<file path="src/rtl/mem_arbiter.sv">
// mem_arbiter: shares one unified memory between instruction fetch and
// load/store. One access outstanding at a time, bounded by a watchdog.
//
// Build option: define ARB_RR_EN for round-robin arbitration when both
// requesters collide; otherwise load/store has fixed priority over fetch.
//
// Ports:
//   clk, rst                       clock, synchronous active-high reset
//   if_req/if_addr                 fetch read request (held until if_gnt)
//   if_gnt/if_valid                fetch grant / completion pulses
//   d_req/d_we/d_addr/d_wdata      load/store request (held until d_gnt)
//   d_gnt/d_valid                  load/store grant / completion pulses
//   rdata, err                     read data and timeout flag with valid
//   busy                           high while an access is in flight
//   mem_read/mem_write             memory strobes
//   mem_read_addr/mem_write_addr   memory addresses (same latched value)
//   mem_wr_data                    memory write data
//   mem_rd_data/mem_rd_done/mem_wr_done  memory responses
module mem_arbiter #(
  parameter int unsigned ADDR_WIDTH = 13,
  parameter int unsigned DATA_WIDTH = 16,
  parameter int unsigned TIMEOUT    = 8
) (
  input  logic                  clk,
  input  logic                  rst,
  input  logic                  if_req,
  input  logic [ADDR_WIDTH-1:0] if_addr,
  output logic                  if_gnt,
  output logic                  if_valid,
  input  logic                  d_req,
  input  logic                  d_we,
  input  logic [ADDR_WIDTH-1:0] d_addr,
  input  logic [DATA_WIDTH-1:0] d_wdata,
  output logic                  d_gnt,
  output logic                  d_valid,
  output logic [DATA_WIDTH-1:0] rdata,
  output logic                  err,
  output logic                  busy,
  output logic                  mem_read,
  output logic                  mem_write,
  output logic [ADDR_WIDTH-1:0] mem_read_addr,
  output logic [ADDR_WIDTH-1:0] mem_write_addr,
  output logic [DATA_WIDTH-1:0] mem_wr_data,
  input  logic [DATA_WIDTH-1:0] mem_rd_data,
  input  logic                  mem_rd_done,
  input  logic                  mem_wr_done
);

  localparam int unsigned CNT_W = 8;
  localparam logic [CNT_W-1:0] CNT_LAST = CNT_W'(TIMEOUT - 1);

  typedef enum logic {IDLE, ACCESS} state_t;

  state_t                state, state_nxt;
  logic [CNT_W-1:0]      cnt, cnt_nxt;
  logic                  owner_d, owner_d_nxt;   // 1 = load/store owns the access
  logic                  op_we, op_we_nxt;
  logic                  if_gnt_nxt, if_valid_nxt, d_gnt_nxt, d_valid_nxt;
  logic                  err_nxt, busy_nxt, mem_read_nxt, mem_write_nxt;
  logic [ADDR_WIDTH-1:0] addr, addr_nxt;
  logic [DATA_WIDTH-1:0] rdata_nxt, wdata, wdata_nxt;
  logic                  pick_d_c;
  logic                  done_c;

`ifdef ARB_RR_EN
  logic                  last_d, last_d_nxt;     // 1 = last grant went to load/store

  // On a collision the requester that did not win last time goes first.
  assign pick_d_c = d_req && (!if_req || !last_d);
`else
  assign pick_d_c = d_req;
`endif

  // Only the completion matching the latched operation ends the access.
  assign done_c = op_we ? mem_wr_done : mem_rd_done;

  assign mem_read_addr  = addr;
  assign mem_write_addr = addr;
  assign mem_wr_data    = wdata;

  // Next-state and next-output logic.
  always_comb begin
    state_nxt     = state;
    cnt_nxt       = cnt;
    owner_d_nxt   = owner_d;
    op_we_nxt     = op_we;
    addr_nxt      = addr;
    wdata_nxt     = wdata;
    rdata_nxt     = rdata;
    busy_nxt      = busy;
    mem_read_nxt  = mem_read;
    mem_write_nxt = mem_write;
    if_gnt_nxt    = 1'b0;
    d_gnt_nxt     = 1'b0;
    if_valid_nxt  = 1'b0;
    d_valid_nxt   = 1'b0;
    err_nxt       = 1'b0;
`ifdef ARB_RR_EN
    last_d_nxt    = last_d;
`endif

    case (state)
      IDLE: begin
        mem_read_nxt  = 1'b0;
        mem_write_nxt = 1'b0;
        busy_nxt      = 1'b0;
        if (d_req || if_req) begin
          state_nxt   = ACCESS;
          cnt_nxt     = '0;
          busy_nxt    = 1'b1;
          owner_d_nxt = pick_d_c;
`ifdef ARB_RR_EN
          last_d_nxt  = pick_d_c;
`endif
          if (pick_d_c) begin
            d_gnt_nxt     = 1'b1;
            op_we_nxt     = d_we;
            addr_nxt      = d_addr;
            mem_read_nxt  = !d_we;
            mem_write_nxt = d_we;
            if (d_we) wdata_nxt = d_wdata;
          end else begin
            if_gnt_nxt    = 1'b1;
            op_we_nxt     = 1'b0;
            addr_nxt      = if_addr;
            mem_read_nxt  = 1'b1;
          end
        end
      end

      ACCESS: begin
        if (done_c || cnt == CNT_LAST) begin
          // Completion or watchdog expiry: release memory and report.
          state_nxt     = IDLE;
          busy_nxt      = 1'b0;
          mem_read_nxt  = 1'b0;
          mem_write_nxt = 1'b0;
          err_nxt       = !done_c;
          d_valid_nxt   = owner_d;
          if_valid_nxt  = !owner_d;
          if (done_c && !op_we) rdata_nxt = mem_rd_data;
        end else begin
          cnt_nxt = cnt + CNT_W'(1);
        end
      end

      default: state_nxt = IDLE;
    endcase
  end

  // State and output registers.
  always_ff @(posedge clk) begin
    if (rst) begin
      state     <= IDLE;
      cnt       <= '0;
      owner_d   <= 1'b0;
      op_we     <= 1'b0;
      addr      <= '0;
      wdata     <= '0;
      rdata     <= '0;
      busy      <= 1'b0;
      mem_read  <= 1'b0;
      mem_write <= 1'b0;
      if_gnt    <= 1'b0;
      d_gnt     <= 1'b0;
      if_valid  <= 1'b0;
      d_valid   <= 1'b0;
      err       <= 1'b0;
`ifdef ARB_RR_EN
      last_d    <= 1'b0;
`endif
    end else begin
      state     <= state_nxt;
      cnt       <= cnt_nxt;
      owner_d   <= owner_d_nxt;
      op_we     <= op_we_nxt;
      addr      <= addr_nxt;
      wdata     <= wdata_nxt;
      rdata     <= rdata_nxt;
      busy      <= busy_nxt;
      mem_read  <= mem_read_nxt;
      mem_write <= mem_write_nxt;
      if_gnt    <= if_gnt_nxt;
      d_gnt     <= d_gnt_nxt;
      if_valid  <= if_valid_nxt;
      d_valid   <= d_valid_nxt;
      err       <= err_nxt;
`ifdef ARB_RR_EN
      last_d    <= last_d_nxt;
`endif
    end
  end

endmodule
</file>
<file path="config.mk">
export PLATFORM = asap7
export DESIGN_NAME = mem_arbiter
export DESIGN_NICKNAME = d
export VERILOG_FILES = /design/src/rtl/mem_arbiter.sv
export SDC_FILE = /design/constraint.sdc
export NUM_CORES = 1
export LEC_CHECK = 0
export BUFFER_PORTS_ARGS = -buffer_cell BUFx2_ASAP7_75t_R
export CAP_MARGIN = 10
export CORE_ASPECT_RATIO = 1.2
export CORE_MARGIN = 3
export CORE_UTILIZATION = 45
export CORNER = BC
export DETAILED_ROUTE_END_ITERATION = 7
export GPL_TIMING_DRIVEN = 1
export PLACE_DENSITY_LB_ADDON = 0.3
export SETUP_SLACK_MARGIN = 15.0
export SYNTH_ARGS = -nofsm -noshare
export SYNTH_HDL_FRONTEND = slang
export SYNTH_SLANG_ARGS = --single-unit
export TNS_END_PERCENT = 1
</file>
<file path="constraint.sdc">
# times in ps, capacitances in fF
create_clock -name clk -period 150 [get_ports clk]
set_input_delay 30 -clock clk [delete_from_list [all_inputs] [get_ports clk]]
set_output_delay 30 -clock clk [all_outputs]
set_load 1 [all_outputs]
</file>
Word level (Yosys, flattened, before mapping). Cells that the tools add are included.

Bits of input ports: 65. Output and inout bits: 66. Logic and storage cells: 54. Bits in registers: 64.

Mux-type cells: 18. $add $sub $neg: 1. Bitwise gates (word level): 3. Eq/ne operators: 4. Reductions and logical operators: 13.

Operators by type and width (number): 8-bit 2-to-1 mux (2); 8-bit one-hot mux with 2 select lines (1); 13-bit 2-to-1 mux (1); 1-bit 2-to-1 mux (10); 8-bit by 1-bit adder with 8-bit output, second input constant (1); 8-bit by 3-bit == test with 1-bit output, second input constant (1); 1-bit one-hot mux with 2 select lines (4); 3-bit OR reduction (2); 1-bit zero test (4); 2-bit inequality test, second input constant (2); 2-bit AND reduction (2); 4-bit AND reduction (1); 1-bit NOT (3); 3-bit AND reduction (1); 1-bit logical OR (2); 2-bit by 1-bit inequality test with 1-bit output, second input constant (1); 1-bit logical AND (1).

Longest topological paths before layout. Gate-level depths: netlist of run 1.

Depth in word-level cells: 4. Depth in mapped cells: 6. Gate-level depth less buffers: 4.

Worst setup path before layout of run 1. OpenSTA, ideal clock, no wires.

Path kind: reg2reg. Start: register cnt[7]. End: register cnt[4]. Period minus slack after synthesis: 170.5 ps. Required time: 140.0 ps. Library setup time: 10.0 ps. Arrival: 160.5 ps. Path buffers: 0. Slack: -20.5 ps. Stages on the path, launching flop included: 5. Cells stage by stage: DFFHQNx1 AND5x2 AOI221x1 AND2x2 AO222x2.

Longest elaborated chain between the ends: 4.

Ends and longest elaborated chain: from (decl) (RTL line 55) `logic [CNT_W-1:0] cnt, cnt_nxt;`; from (signal assigned) (RTL line 174) `cnt <= cnt_nxt;`; 8-bit by 3-bit == test with 1-bit output (RTL line 132) `if (done_c || cnt == CNT_LAST) begin`; 1-bit logical OR (RTL line 132); 2-bit inequality test (no line); 2-bit AND reduction (no line).

Every way passes these cells. A chain may end at the register's enable or synchronous reset.

Worst setup path in the final report of run 1.
Start: register cnt[4]. End: register cnt[6].

Longest elaborated chain between the ends: 4. Elaborated cells between the ends (all ways): 7. Classes of those cells: add/sub: 1; eq/ne: 2; mux: 2; reduce/logical: 2.

Ends and longest elaborated chain: branches (longest 4 deep; another with 8-bit by 1-bit adder with 8-bit output).

Parallel ways; which one is timed is not known. The select of a mux whose other input is x is not followed.

==> results of run 1 <==
Yosys cell counts:
cell,instances,area share
AO21x1,19,0.040
OAI21x1,2,0.0056
NOR2x1,12,0.025
AO31x2,1,0.0056
OA211x2,35,0.097
AND5x2,1,0.0070
OA21x2,4,0.0097
NOR3x2,1,0.0070
DFFHQNx1,64,0.44
AO221x1,14,0.049
OR4x1,2,0.0049
AND5x1,1,0.0028
OR5x1,2,0.0056
AOI21x1,4,0.011
AOI211x1,2,0.0083
OR2x2,1,0.0021
OA33x2,1,0.0035
INVx1,65,0.068
BUFx6f,3,0.010
BUFx2,33,0.057
AO222x2,1,0.0042
AND3x1,16,0.033
OA31x2,1,0.0052
AO32x1,1,0.0028
AND4x1,2,0.0049
AOI221x1,2,0.0097
INVx2,2,0.0028
NAND2x1,22,0.046
OR3x1,7,0.015
AND2x2,6,0.013
layout make-up:
cell class                      count  area (um2)
Sequential cell                    64        18.7
Fill cell                         454        27.5
Tap cell                           76        2.22
Multi-Input combinational cell    160        17.7
Clock buffer                       15        1.87
Timing Repair Buffer              225        18.6
Inverter                           67        3.13
metal layers:
layer | vias to the layer above | global-route usage | share of wire
M1 | 1489 | - | -
M2 | 1844 | 0.0994 | 0.30
M3 | 245 | 0.105 | 0.44
M4 | 79 | 0.0571 | 0.17
M5 | 0 | 0.0382 | 0.086
M6 | 0 | 0 | 0
M7 | - | 0 | 0
worst paths after layout:
kind / cells past startpoint / from / end / slack [ps]
min: 2 / mem_rd_data[6] / rdata[6] / 4
max reg2reg: 5 / cnt[4] / cnt[6] / -12
min reg2reg: 1 / owner_d / owner_d / 39
max: 5 / cnt[4] / cnt[6] / -12
flip-flops by register name, summed over array words and instances, names as in the netlist, 8 cells and up:
register / count
mem_wr_data: 16
mem_read_addr: 13
rdata: 16
cnt: 8
stage by stage:
stage / total power [mW] / TNS, ps / util
floorplan: 0.948 / -298 / -
global placement: 1.08 / -145 / 0.607
detailed placement: 1.08 / -203 / 0.607
CTS: 1.63 / -92.0 / 0.665
global route: 1.69 / -188 / 0.693
finish: 1.64 / -99.4 / 0.693
kinds of logic after synthesis:
family | Yosys count | synth area share
buf+inv | 103 | 0.138
compound gates | 87 | 0.251
simple gates | 73 | 0.165
flops | 64 | 0.445
timing repair:
| item | CTS | global route |
|---|---|---|
| pin swaps | 42 | 26 |
| cloned | 0 | 0 |
| setup buffers | 2 | 2 |
| hold buffers | 23 | 31 |
| endpoints found under the setup margin | 128 | 125 |
| hold endpoints to repair | 12 | 31 |
| gates resized for setup | 87 | 6 |
report_power, final:
part / internal, mW / switching [mW] / leakage [nW] / total [mW]
clock network: 0.297 / 0.228 / 1.52 / 0.525
logic: 0.227 / 0.165 / 27.5 / 0.392
registers: 0.700 / 0.0260 / 10.6 / 0.726
total: 1.22 / 0.419 / 39.6 / 1.64
==> metrics, run 1 <==
status=complete, but fails checks; failing checks=setup timing; syn avg cell area=0.128 um2; total wire length=1290 um; Inst Count DP=534; RePlAce Congestion=0.526; final hold vios=0; min cycle time layout=162 ps; GRT Util Overall=0.0600; commonest non-fill, non-tap cell in the layout=BUFx2; Clock Path Buffers=2; CP Max Fanout=4; antenna cell count=0; Final Cycle Share=1.08; clock sink count=64; CTS H-tree lvls=3; IO Port Bufs=130; vias in the first global route=3,442; CP endpoint kind=register; Slowest cell on crit path=DFFHQNx1; DR WL M3=565 um; dpl hpwl=989 um; pwr/cell area=26,400 nW/um2; syn_nets=392; clock slew at reported path FFs=22 ps; synth-to-layout area growth=48.3%; delay-heaviest family, CP=simple AND/OR/NAND/NOR gates; crit path DAT=202 ps; share of cells above drive strength 1=0.591; post-synthesis sequential area ratio=0.445; clock skew=2.74 ps; worst path required time=190 ps; IO Pins=131; vias after detailed routing=3,657; most frequent cells in the layout=128 x BUFx2, 96 x BUFx3, 60 x DFFHQNx1, 53 x INVx1, 35 x OA211x2; die height=16.6 um; TritonCTS buffer count=9; cell count after synthesis=327; CTS tree=built; GRT overflow=0; relative slew slack=0.845; Max-cap violations=0; Yosys reg bits=64; Finished Layout Cells=607; vias per cell=6.02; DR iter-0 viols=55; post-synthesis cell type count=30; M4 wire len=223 um; Worst-Margin Slew=49.7 ps; peak supply drop=8120 uV; Fmax=6190 MHz; fin area=62.2 um2; Antenna Nets Post-Route=0; M2 wire length=387 um; Synth warnings=1; FP Rows=38; slowest stage delay, CP=42 ps; clock latency on the worst-skew pair=45 ps; RSZ-0062 raised after global routing=true; final setup vio count=16; # DRC=0; Buf/Inv on CP=1; Fin Hold WS=4.19 ps; largest net degree at the start of global routing=37; synthesized area=41.9 um2; CP startpoint kind=register; critical path cell sequence=BUFx3 > OR5x1 > NOR2x1 > AND5x1 > OR3x1; critical path type=reg2reg; die boundary width=14.8 um; Place WS=-18.2 ps; Leak Pwr=39.6 nW; Initial Util=0.467; final net count=592; wire per inst=2.12 um; first-pass GRT wire length=1840 um; final setup margin=-11.7 ps; Core Footprint=89.8 um2; Pre-antenna DRT Iters=4; Root Driver=BUFx2; DP Area=54.4 um2; die area=246 um2; HP Class=in2reg; Max Slew Vio Count=0
(Power assumes the default switching activity.)
==> inputs of run 2 (changes only) <==
--- a/config.mk
+++ b/config.mk
@@ -6,11 +6,12 @@
 export NUM_CORES = 1
 export LEC_CHECK = 0
 export BUFFER_PORTS_ARGS = -buffer_cell BUFx2_ASAP7_75t_R
-export CAP_MARGIN = 10
+export CAP_MARGIN = 20
 export CORE_ASPECT_RATIO = 1.2
 export CORE_MARGIN = 3
 export CORE_UTILIZATION = 45
 export CORNER = BC
+export CTS_BUF_LIST = BUFx4_ASAP7_75t_R BUFx8_ASAP7_75t_R
 export DETAILED_ROUTE_END_ITERATION = 7
 export GPL_TIMING_DRIVEN = 1
 export PLACE_DENSITY_LB_ADDON = 0.3
@@ -18,4 +19,3 @@
 export SYNTH_ARGS = -nofsm -noshare
 export SYNTH_HDL_FRONTEND = slang
 export SYNTH_SLANG_ARGS = --single-unit
-export TNS_END_PERCENT = 1
==> run 2 against run 1 <==
  * The flow still finishes with violations (setup timing)
  * Clock skew is 0.22 ps higher
  * Via count up 1.9%
  * Cell count is 1.5% higher
  * Clock-buffer cell count is 2 lower
  * Critical endpoint is now cnt[1]
==> metrics, run 2 (synthesis gave the netlist of run 1 again) <==
M4 wire len=258 um (was 223 um); clock skew=2.97 ps (was 2.74 ps); final setup TNS=-65.9 ps (was -99.4 ps); DR iter-0 viols=93 (was 55); status=complete, but fails checks (unchanged); clock slew at reported path FFs=16 ps (was 22 ps); clock sink count=64 (unchanged); Switching Fraction=0.265 (was 0.255); Leak Pwr=42.9 nW (was 39.6 nW); vias after detailed routing=3,725 (was 3,657); CP Max Fanout=4 (unchanged); Root Driver=BUFx4 (was BUFx2); clock power share=0.294 (was 0.320); fin area=64.0 um2 (was 62.2 um2); Clock Path Buffers=2 (unchanged); CP startpoint kind=register (unchanged); CTS H-tree lvls=3 (unchanged); vias per cell=6.05 (was 6.02); share of cells above drive strength 1=0.615 (was 0.591); slowest stage delay, CP=46 ps (was 42 ps); Worst-Margin Slew=43.6 ps (was 49.7 ps); die height=16.6 um (unchanged); critical path cell sequence=AND5x2 > AO221x2 > BUFx3 > OA31x2 > OA21x2 (was BUFx3 > OR5x1 > NOR2x1 > AND5x1 > OR3x1); Max-cap violations=0 (unchanged); Final Cycle Share=1.06 (was 1.08); Buf/Inv on CP=1 (unchanged); CTS tree=built (unchanged); first-pass GRT wire length=1940 um (was 1840 um); RSZ-0062 raised after global routing=true (unchanged); DR WL M3=607 um (was 565 um); GRT Util Overall=0.0635 (was 0.0600); TritonCTS buffer count=9 (unchanged); M2 wire length=415 um (was 387 um); # DRC=0 (unchanged); pwr/cell area=25,700 nW/um2 (was 26,400 nW/um2); IO Pins=131 (unchanged); DP Area=54.2 um2 (was 54.4 um2); min cycle time layout=158 ps (was 162 ps); Fmax=6320 MHz (was 6190 MHz); final setup vio count=12 (was 16); NetSw=434 uW (was 419 uW); Core Footprint=89.8 um2 (unchanged); worst path required time=188 ps (was 190 ps); Flop pwr share=0.444 (was 0.442); final net count=600 (was 592); Reg2Reg Setup Slack=-8 ps (was -12 ps); total wire length=1380 um (was 1290 um); vias in the first global route=3,531 (was 3,442); RePlAce Congestion=0.527 (was 0.526); clock latency on the worst-skew pair=46 ps (was 45 ps); failing checks=setup timing (unchanged); commonest non-fill, non-tap cell in the layout=BUFx3 (was BUFx2); synth-to-layout area growth=52.5% (was 48.3%); peak supply drop=8310 uV (was 8120 uV); fill count=440 (was 454); delay-heaviest family, CP=compound AO/OA/AOI/OAI gates (was simple AND/OR/NAND/NOR gates); die boundary width=14.8 um (unchanged); CP endpoint kind=register (unchanged); most frequent cells in the layout=131 x BUFx3, 90 x BUFx2, 59 x DFFHQNx1, 54 x INVx1, 35 x OA211x2 (was 128 x BUFx2, 96 x BUFx3, 60 x DFFHQNx1, 53 x INVx1, 35 x OA211x2); IO Port Bufs=130 (unchanged); Initial Util=0.467 (unchanged); crit path DAT=196 ps (was 202 ps); Pre-antenna DRT Iters=4 (unchanged); combinational share of power=0.263 (was 0.238); die area=246 um2 (unchanged); Max Slew Vio Count=0 (unchanged); Internal Power=1.21 mW (was 1.22 mW); Antenna Nets Post-Route=0 (unchanged); GRT overflow=0 (unchanged); final setup margin=-8.35 ps (was -11.7 ps); critical path type=reg2reg (unchanged); FP Rows=38 (unchanged); relative slew slack=0.864 (was 0.845); final hold vios=0 (unchanged); antenna cell count=0 (unchanged); dpl hpwl=993 um (was 989 um); HP Class=in2reg (unchanged); Slowest cell on crit path=DFFHQNx2 (was DFFHQNx1); largest net degree at the start of global routing=22 (was 37); wire per inst=2.24 um (was 2.12 um)
[run 2: changes by cell type in the layout (fill, tap and decap cells not counted), moves of 2 or more]
cell / previous run / this run
BUFx6f: 11 / 8
NAND2x1: 21 / 13
BUFx12: 2 / 0
NAND2x2: 1 / 12
BUFx2: 128 / 90
BUFx8: 0 / 3
BUFx3: 96 / 131
BUFx4: 0 / 10
AND3x4: 1 / 3
BUFx4f: 2 / 0
[run 2: layout make-up]
type	instances	area, um2	area share
clock buffers	13	1.55	0.0242
clock inverters	3	0.175	0.00274
inverters	67	3.13	0.0490
multi-input cells	164	19.0	0.297
flip-flops and latches	64	18.7	0.293
well taps	76	2.22	0.0346
repair buffers	229	19.2	0.300
[run 2: timing repair]
| action | CTS | global route |
|---|---|---|
| resized for setup | 78 | 22 |
| setup endpoints to repair | 120 | 125 |
| hold buffers | 22 | 1 |
| setup buffers | 34 | 7 |
| endpoints found under the hold margin | 11 | 1 |
| gates cloned | 4 | 4 |
| pin swaps | 36 | 27 |
[run 2: path summary, 6_finish.rpt]
path / depth (start not counted) / to / startpoint
max: 5 / cnt[1] / cnt[3]
max reg2reg: 5 / cnt[1] / cnt[3]
min: 2 / mem_wr_data[12] / d_wdata[12]
min reg2reg: 1 / owner_d / owner_d
[run 2: routing by layer]
metal  global-route usage  share of wire
M2                  0.112           0.30
M3                  0.110           0.44
M4                 0.0621           0.19
M5                 0.0332          0.072
M6                      0              0
M7                      0              0
[run 2: metrics by stage]
stage / utilization / hold WS, ps / worst slack (ps) / power, mW / instances
after floorplan: - / 30.9 / -20.5 / 0.960 / 327
after global placement: 0.603 / 40.1 / -11.9 / 1.07 / 528
after detailed placement: 0.603 / 40.1 / -15.6 / 1.08 / 528
after CTS: 0.692 / 0.482 / -7.20 / 1.62 / 604
after global routing: 0.713 / 0.178 / -12.2 / 1.69 / 616
final: 0.713 / 3.35 / -8.35 / 1.64 / 616
[run 2: power groups by stage]
stage               registers (mW)  logic [mW]  clock network, mW
finish                       0.728       0.431              0.482
global route                 0.729       0.451              0.509
CTS                          0.727       0.407              0.484
detailed placement           0.749       0.327                  0
global placement             0.748       0.324                  0
floorplan                    0.745       0.215                  0
==> inputs of run 3 (changes only) <==
--- a/config.mk
+++ b/config.mk
@@ -5,8 +5,9 @@
 export SDC_FILE = /design/constraint.sdc
 export NUM_CORES = 1
 export LEC_CHECK = 0
+export ABC_AREA = 1
 export BUFFER_PORTS_ARGS = -buffer_cell BUFx2_ASAP7_75t_R
-export CAP_MARGIN = 20
+export CAP_MARGIN = 5
 export CORE_ASPECT_RATIO = 1.2
 export CORE_MARGIN = 3
 export CORE_UTILIZATION = 45
==> run 3 against run 2 <==
  * The run still ends with setup timing unresolved
  * Utilization decreased by 0.29 points
  * Flip-flop and latch count did not move
  * Non-clock buffer count grew 7
  * Global-route usage about the same
  * Largest cell class is now multi-input gates
==> metrics, run 3 <==
Place WS=-4.81 ps (was -15.6 ps); total power=1.62 mW (was 1.64 mW); total wire length=1390 um (was 1380 um); ranking of synthesized cells by area=DFFHQNx1 41%, NAND2x1 9.9%, INVx1 8.6%, OA21x2 7.7%, NOR2x1 5.4% (was DFFHQNx1 44%, OA211x2 9.7%, INVx1 6.8%, BUFx2 5.7%, AO221x1 4.9%); GRT Util Overall=0.0635 (about the same); Leak Pwr=46.7 nW (was 42.9 nW); commonest non-fill, non-tap cell in the layout=BUFx3 (unchanged); min cycle time layout=151 ps (was 158 ps); DP Area=57.7 um2 (was 54.2 um2); Synth warnings=1 (unchanged); post-synthesis sequential area ratio=0.415 (was 0.445); syn avg cell area=0.122 um2 (was 0.128 um2); IO Pins=131 (unchanged); critical path cell sequence=INVx1 > NOR2x1 > NAND2x1 > OAI21x1 > OAI21x1 > BUFx6f > NAND2x1 > AOI21x1 (was AND5x2 > AO221x2 > BUFx3 > OA31x2 > OA21x2); CP endpoint kind=register (unchanged); area of the multi-input gates=21.5 um2 (was 19.0 um2); ys async rst share=0 (unchanged); critical path type=reg2reg (unchanged); CP startpoint kind=register (unchanged); TritonCTS buffer count=9 (unchanged); synth-to-layout area growth=50.7% (was 52.5%); RePlAce Congestion=0.549 (was 0.527); HP Class=in2reg (unchanged); most frequent cells in the layout=125 x BUFx3, 102 x BUFx2, 71 x INVx1, 63 x DFFHQNx1, 38 x NAND2x1 (was 131 x BUFx3, 90 x BUFx2, 59 x DFFHQNx1, 54 x INVx1, 35 x OA211x2); final hold vios=0 (unchanged); status=complete, but fails checks (unchanged); wire per inst=2.06 um (was 2.24 um); Final Cycle Share=1.01 (was 1.06); area leader, netlist=DFFHQNx1 (unchanged); M2 wire length=493 um (was 415 um); post-layout util=0.710 (was 0.713); final setup vio count=5 (was 12); clock slew at reported path FFs=15 ps (was 16 ps); CTS tree=built (unchanged); vias after detailed routing=3,883 (was 3,725); dpl hpwl=999 um (was 993 um); Fin Hold WS=7.14 ps (was 3.35 ps); die height=17.0 um (was 16.6 um); cell count after synthesis=370 (was 327); Post-synth top flop=DFFHQNx1 (unchanged); CTS H-tree lvls=3 (unchanged); fin area=67.8 um2 (was 64.0 um2); failing checks=setup timing (unchanged); Core Footprint=95.5 um2 (was 89.8 um2); RSZ-0062 raised after global routing=true (unchanged); Fmax=6610 MHz (was 6320 MHz); Max Slew Vio Count=0 (unchanged); antenna cell count=0 (unchanged); post-synthesis cell type count=29 (was 30); final setup margin=-1.26 ps (was -8.35 ps); DR iter-0 viols=42 (was 93); M4 wire len=234 um (was 258 um); Clock Path Buffers=2 (unchanged); clock sink count=64 (unchanged); Max-cap violations=0 (unchanged); Slowest cell on crit path=DFFHQNx1 (was DFFHQNx2); Worst-Margin Slew=41.1 ps (was 43.6 ps); clock latency on the worst-skew pair=46 ps (about the same); vias in the first global route=3,709 (was 3,531); count leader, synth=INVx1 (unchanged); final setup TNS=-3.32 ps (was -65.9 ps); Synth top cells by count=88 x INVx1, 64 x DFFHQNx1, 51 x NAND2x1, 34 x OA21x2, 28 x NOR2x1 (was 65 x INVx1, 64 x DFFHQNx1, 35 x OA211x2, 33 x BUFx2, 22 x NAND2x1); FP Rows=39 (was 38); vias per cell=5.76 (was 6.05); Antenna Nets Post-Route=0 (unchanged); worst path required time=187 ps (was 188 ps); relative slew slack=0.872 (was 0.864); die area=256 um2 (was 246 um2); Synth top area share=0.415 (was 0.445); CP Max Fanout=7 (was 4); Inst Count DP=581 (was 528); Register Area=18.7 um2 (about the same); GRT overflow=0 (unchanged); Finished Layout Cells=674 (was 616); Initial Util=0.471 (was 0.467); Pre-antenna DRT Iters=2 (was 4); syn_nets=435 (was 392); clock skew=2.48 ps (was 2.97 ps); pwr/cell area=23,900 nW/um2 (was 25,700 nW/um2); fill count=469 (was 440); first-pass GRT wire length=2010 um (was 1940 um); crit path DAT=188 ps (was 196 ps); Yosys reg bits=64 (unchanged); peak supply drop=7820 uV (was 8310 uV); # DRC=0 (unchanged); DR WL M3=584 um (was 607 um); synthesized area=45.0 um2 (was 41.9 um2); IO Port Bufs=130 (unchanged); largest net degree at the start of global routing=34 (was 22); Root Driver=BUFx4 (unchanged); final net count=658 (was 600); share of cells above drive strength 1=0.601 (was 0.615); slowest stage delay, CP=46 ps (about the same); die boundary width=15.1 um (was 14.8 um)
run 3: changes by cell type in the layout (fill, tap and decap cells not counted), sizes merged, moves of 8 or more:
cell	delta
AND3	-13
AO21	-14
AO221	-14
AOI21	+8
AOI22	+11
INV	+22
NAND2	+33
NOR2	+17
OA21	+30
OA211	-19
run 3: final timing paths:
| check | endpoint | slack [ps] | start | cells past startpoint |
|---|---|---|---|---|
| worst max-delay path | cnt[1] | -1 | cnt[3] | 8 |
| worst max register to register | cnt[1] | -1 | cnt[3] | 8 |
| worst min-delay path | mem_read_addr[3] | 7 | if_addr[3] | 4 |
| worst min register to register | d_valid | 37 | owner_d | 1 |
run 3: report_power, final:
part	internal (mW)	switching, mW
combinational	0.251	0.205
sequential	0.704	0.0195
clock	0.212	0.230
total	1.17	0.455
run 3: routing by layer:
| layer | share of wire | vias up | track usage |
|---|---|---|---|
| M1 | - | 1572 | - |
| M5 | 0.054 | 0 | 0.0276 |
| M2 | 0.36 | 2012 | 0.120 |
| M4 | 0.17 | 55 | 0.0535 |
| M6 | 0 | 0 | 0 |
| M7 | 0 | - | 0 |
| M3 | 0.42 | 244 | 0.113 |
run 3: final cells by class:
type,instances,area share
clock inverter,3,0.00323
timing repair buffer,236,0.290
multi-input combinational,193,0.317
sequential,64,0.275
clock buffer,11,0.0187
inverter,89,0.0622
tap,78,0.0335
run 3: logic make-up (layout without fill, tap and decap cells):
group / count (synthesis) / in the layout / share of synthesized area
simple gates: 99 / 104 / 0.210
buf+inv: 118 / 339 / 0.149
flops: 64 / 64 / 0.415
compound gates: 89 / 89 / 0.226
run 3: worst max-delay path: cells and delay by family, from the launching register on:
family | cells | cell delay, ps
DFF | 1 | 46
buffers and inverters | 2 | 32
AOI/OAI and AO/OA | 3 | 32
and+or+nand+nor | 3 | 31
run 3: timing repair:
item	in CTS	in global routing
endpoints found under the hold margin	27	0
resized for setup	91	6
cloned	7	0
pin swaps	25	9
hold buffers	38	0
setup buffers	19	15
setup endpoints to repair	121	125
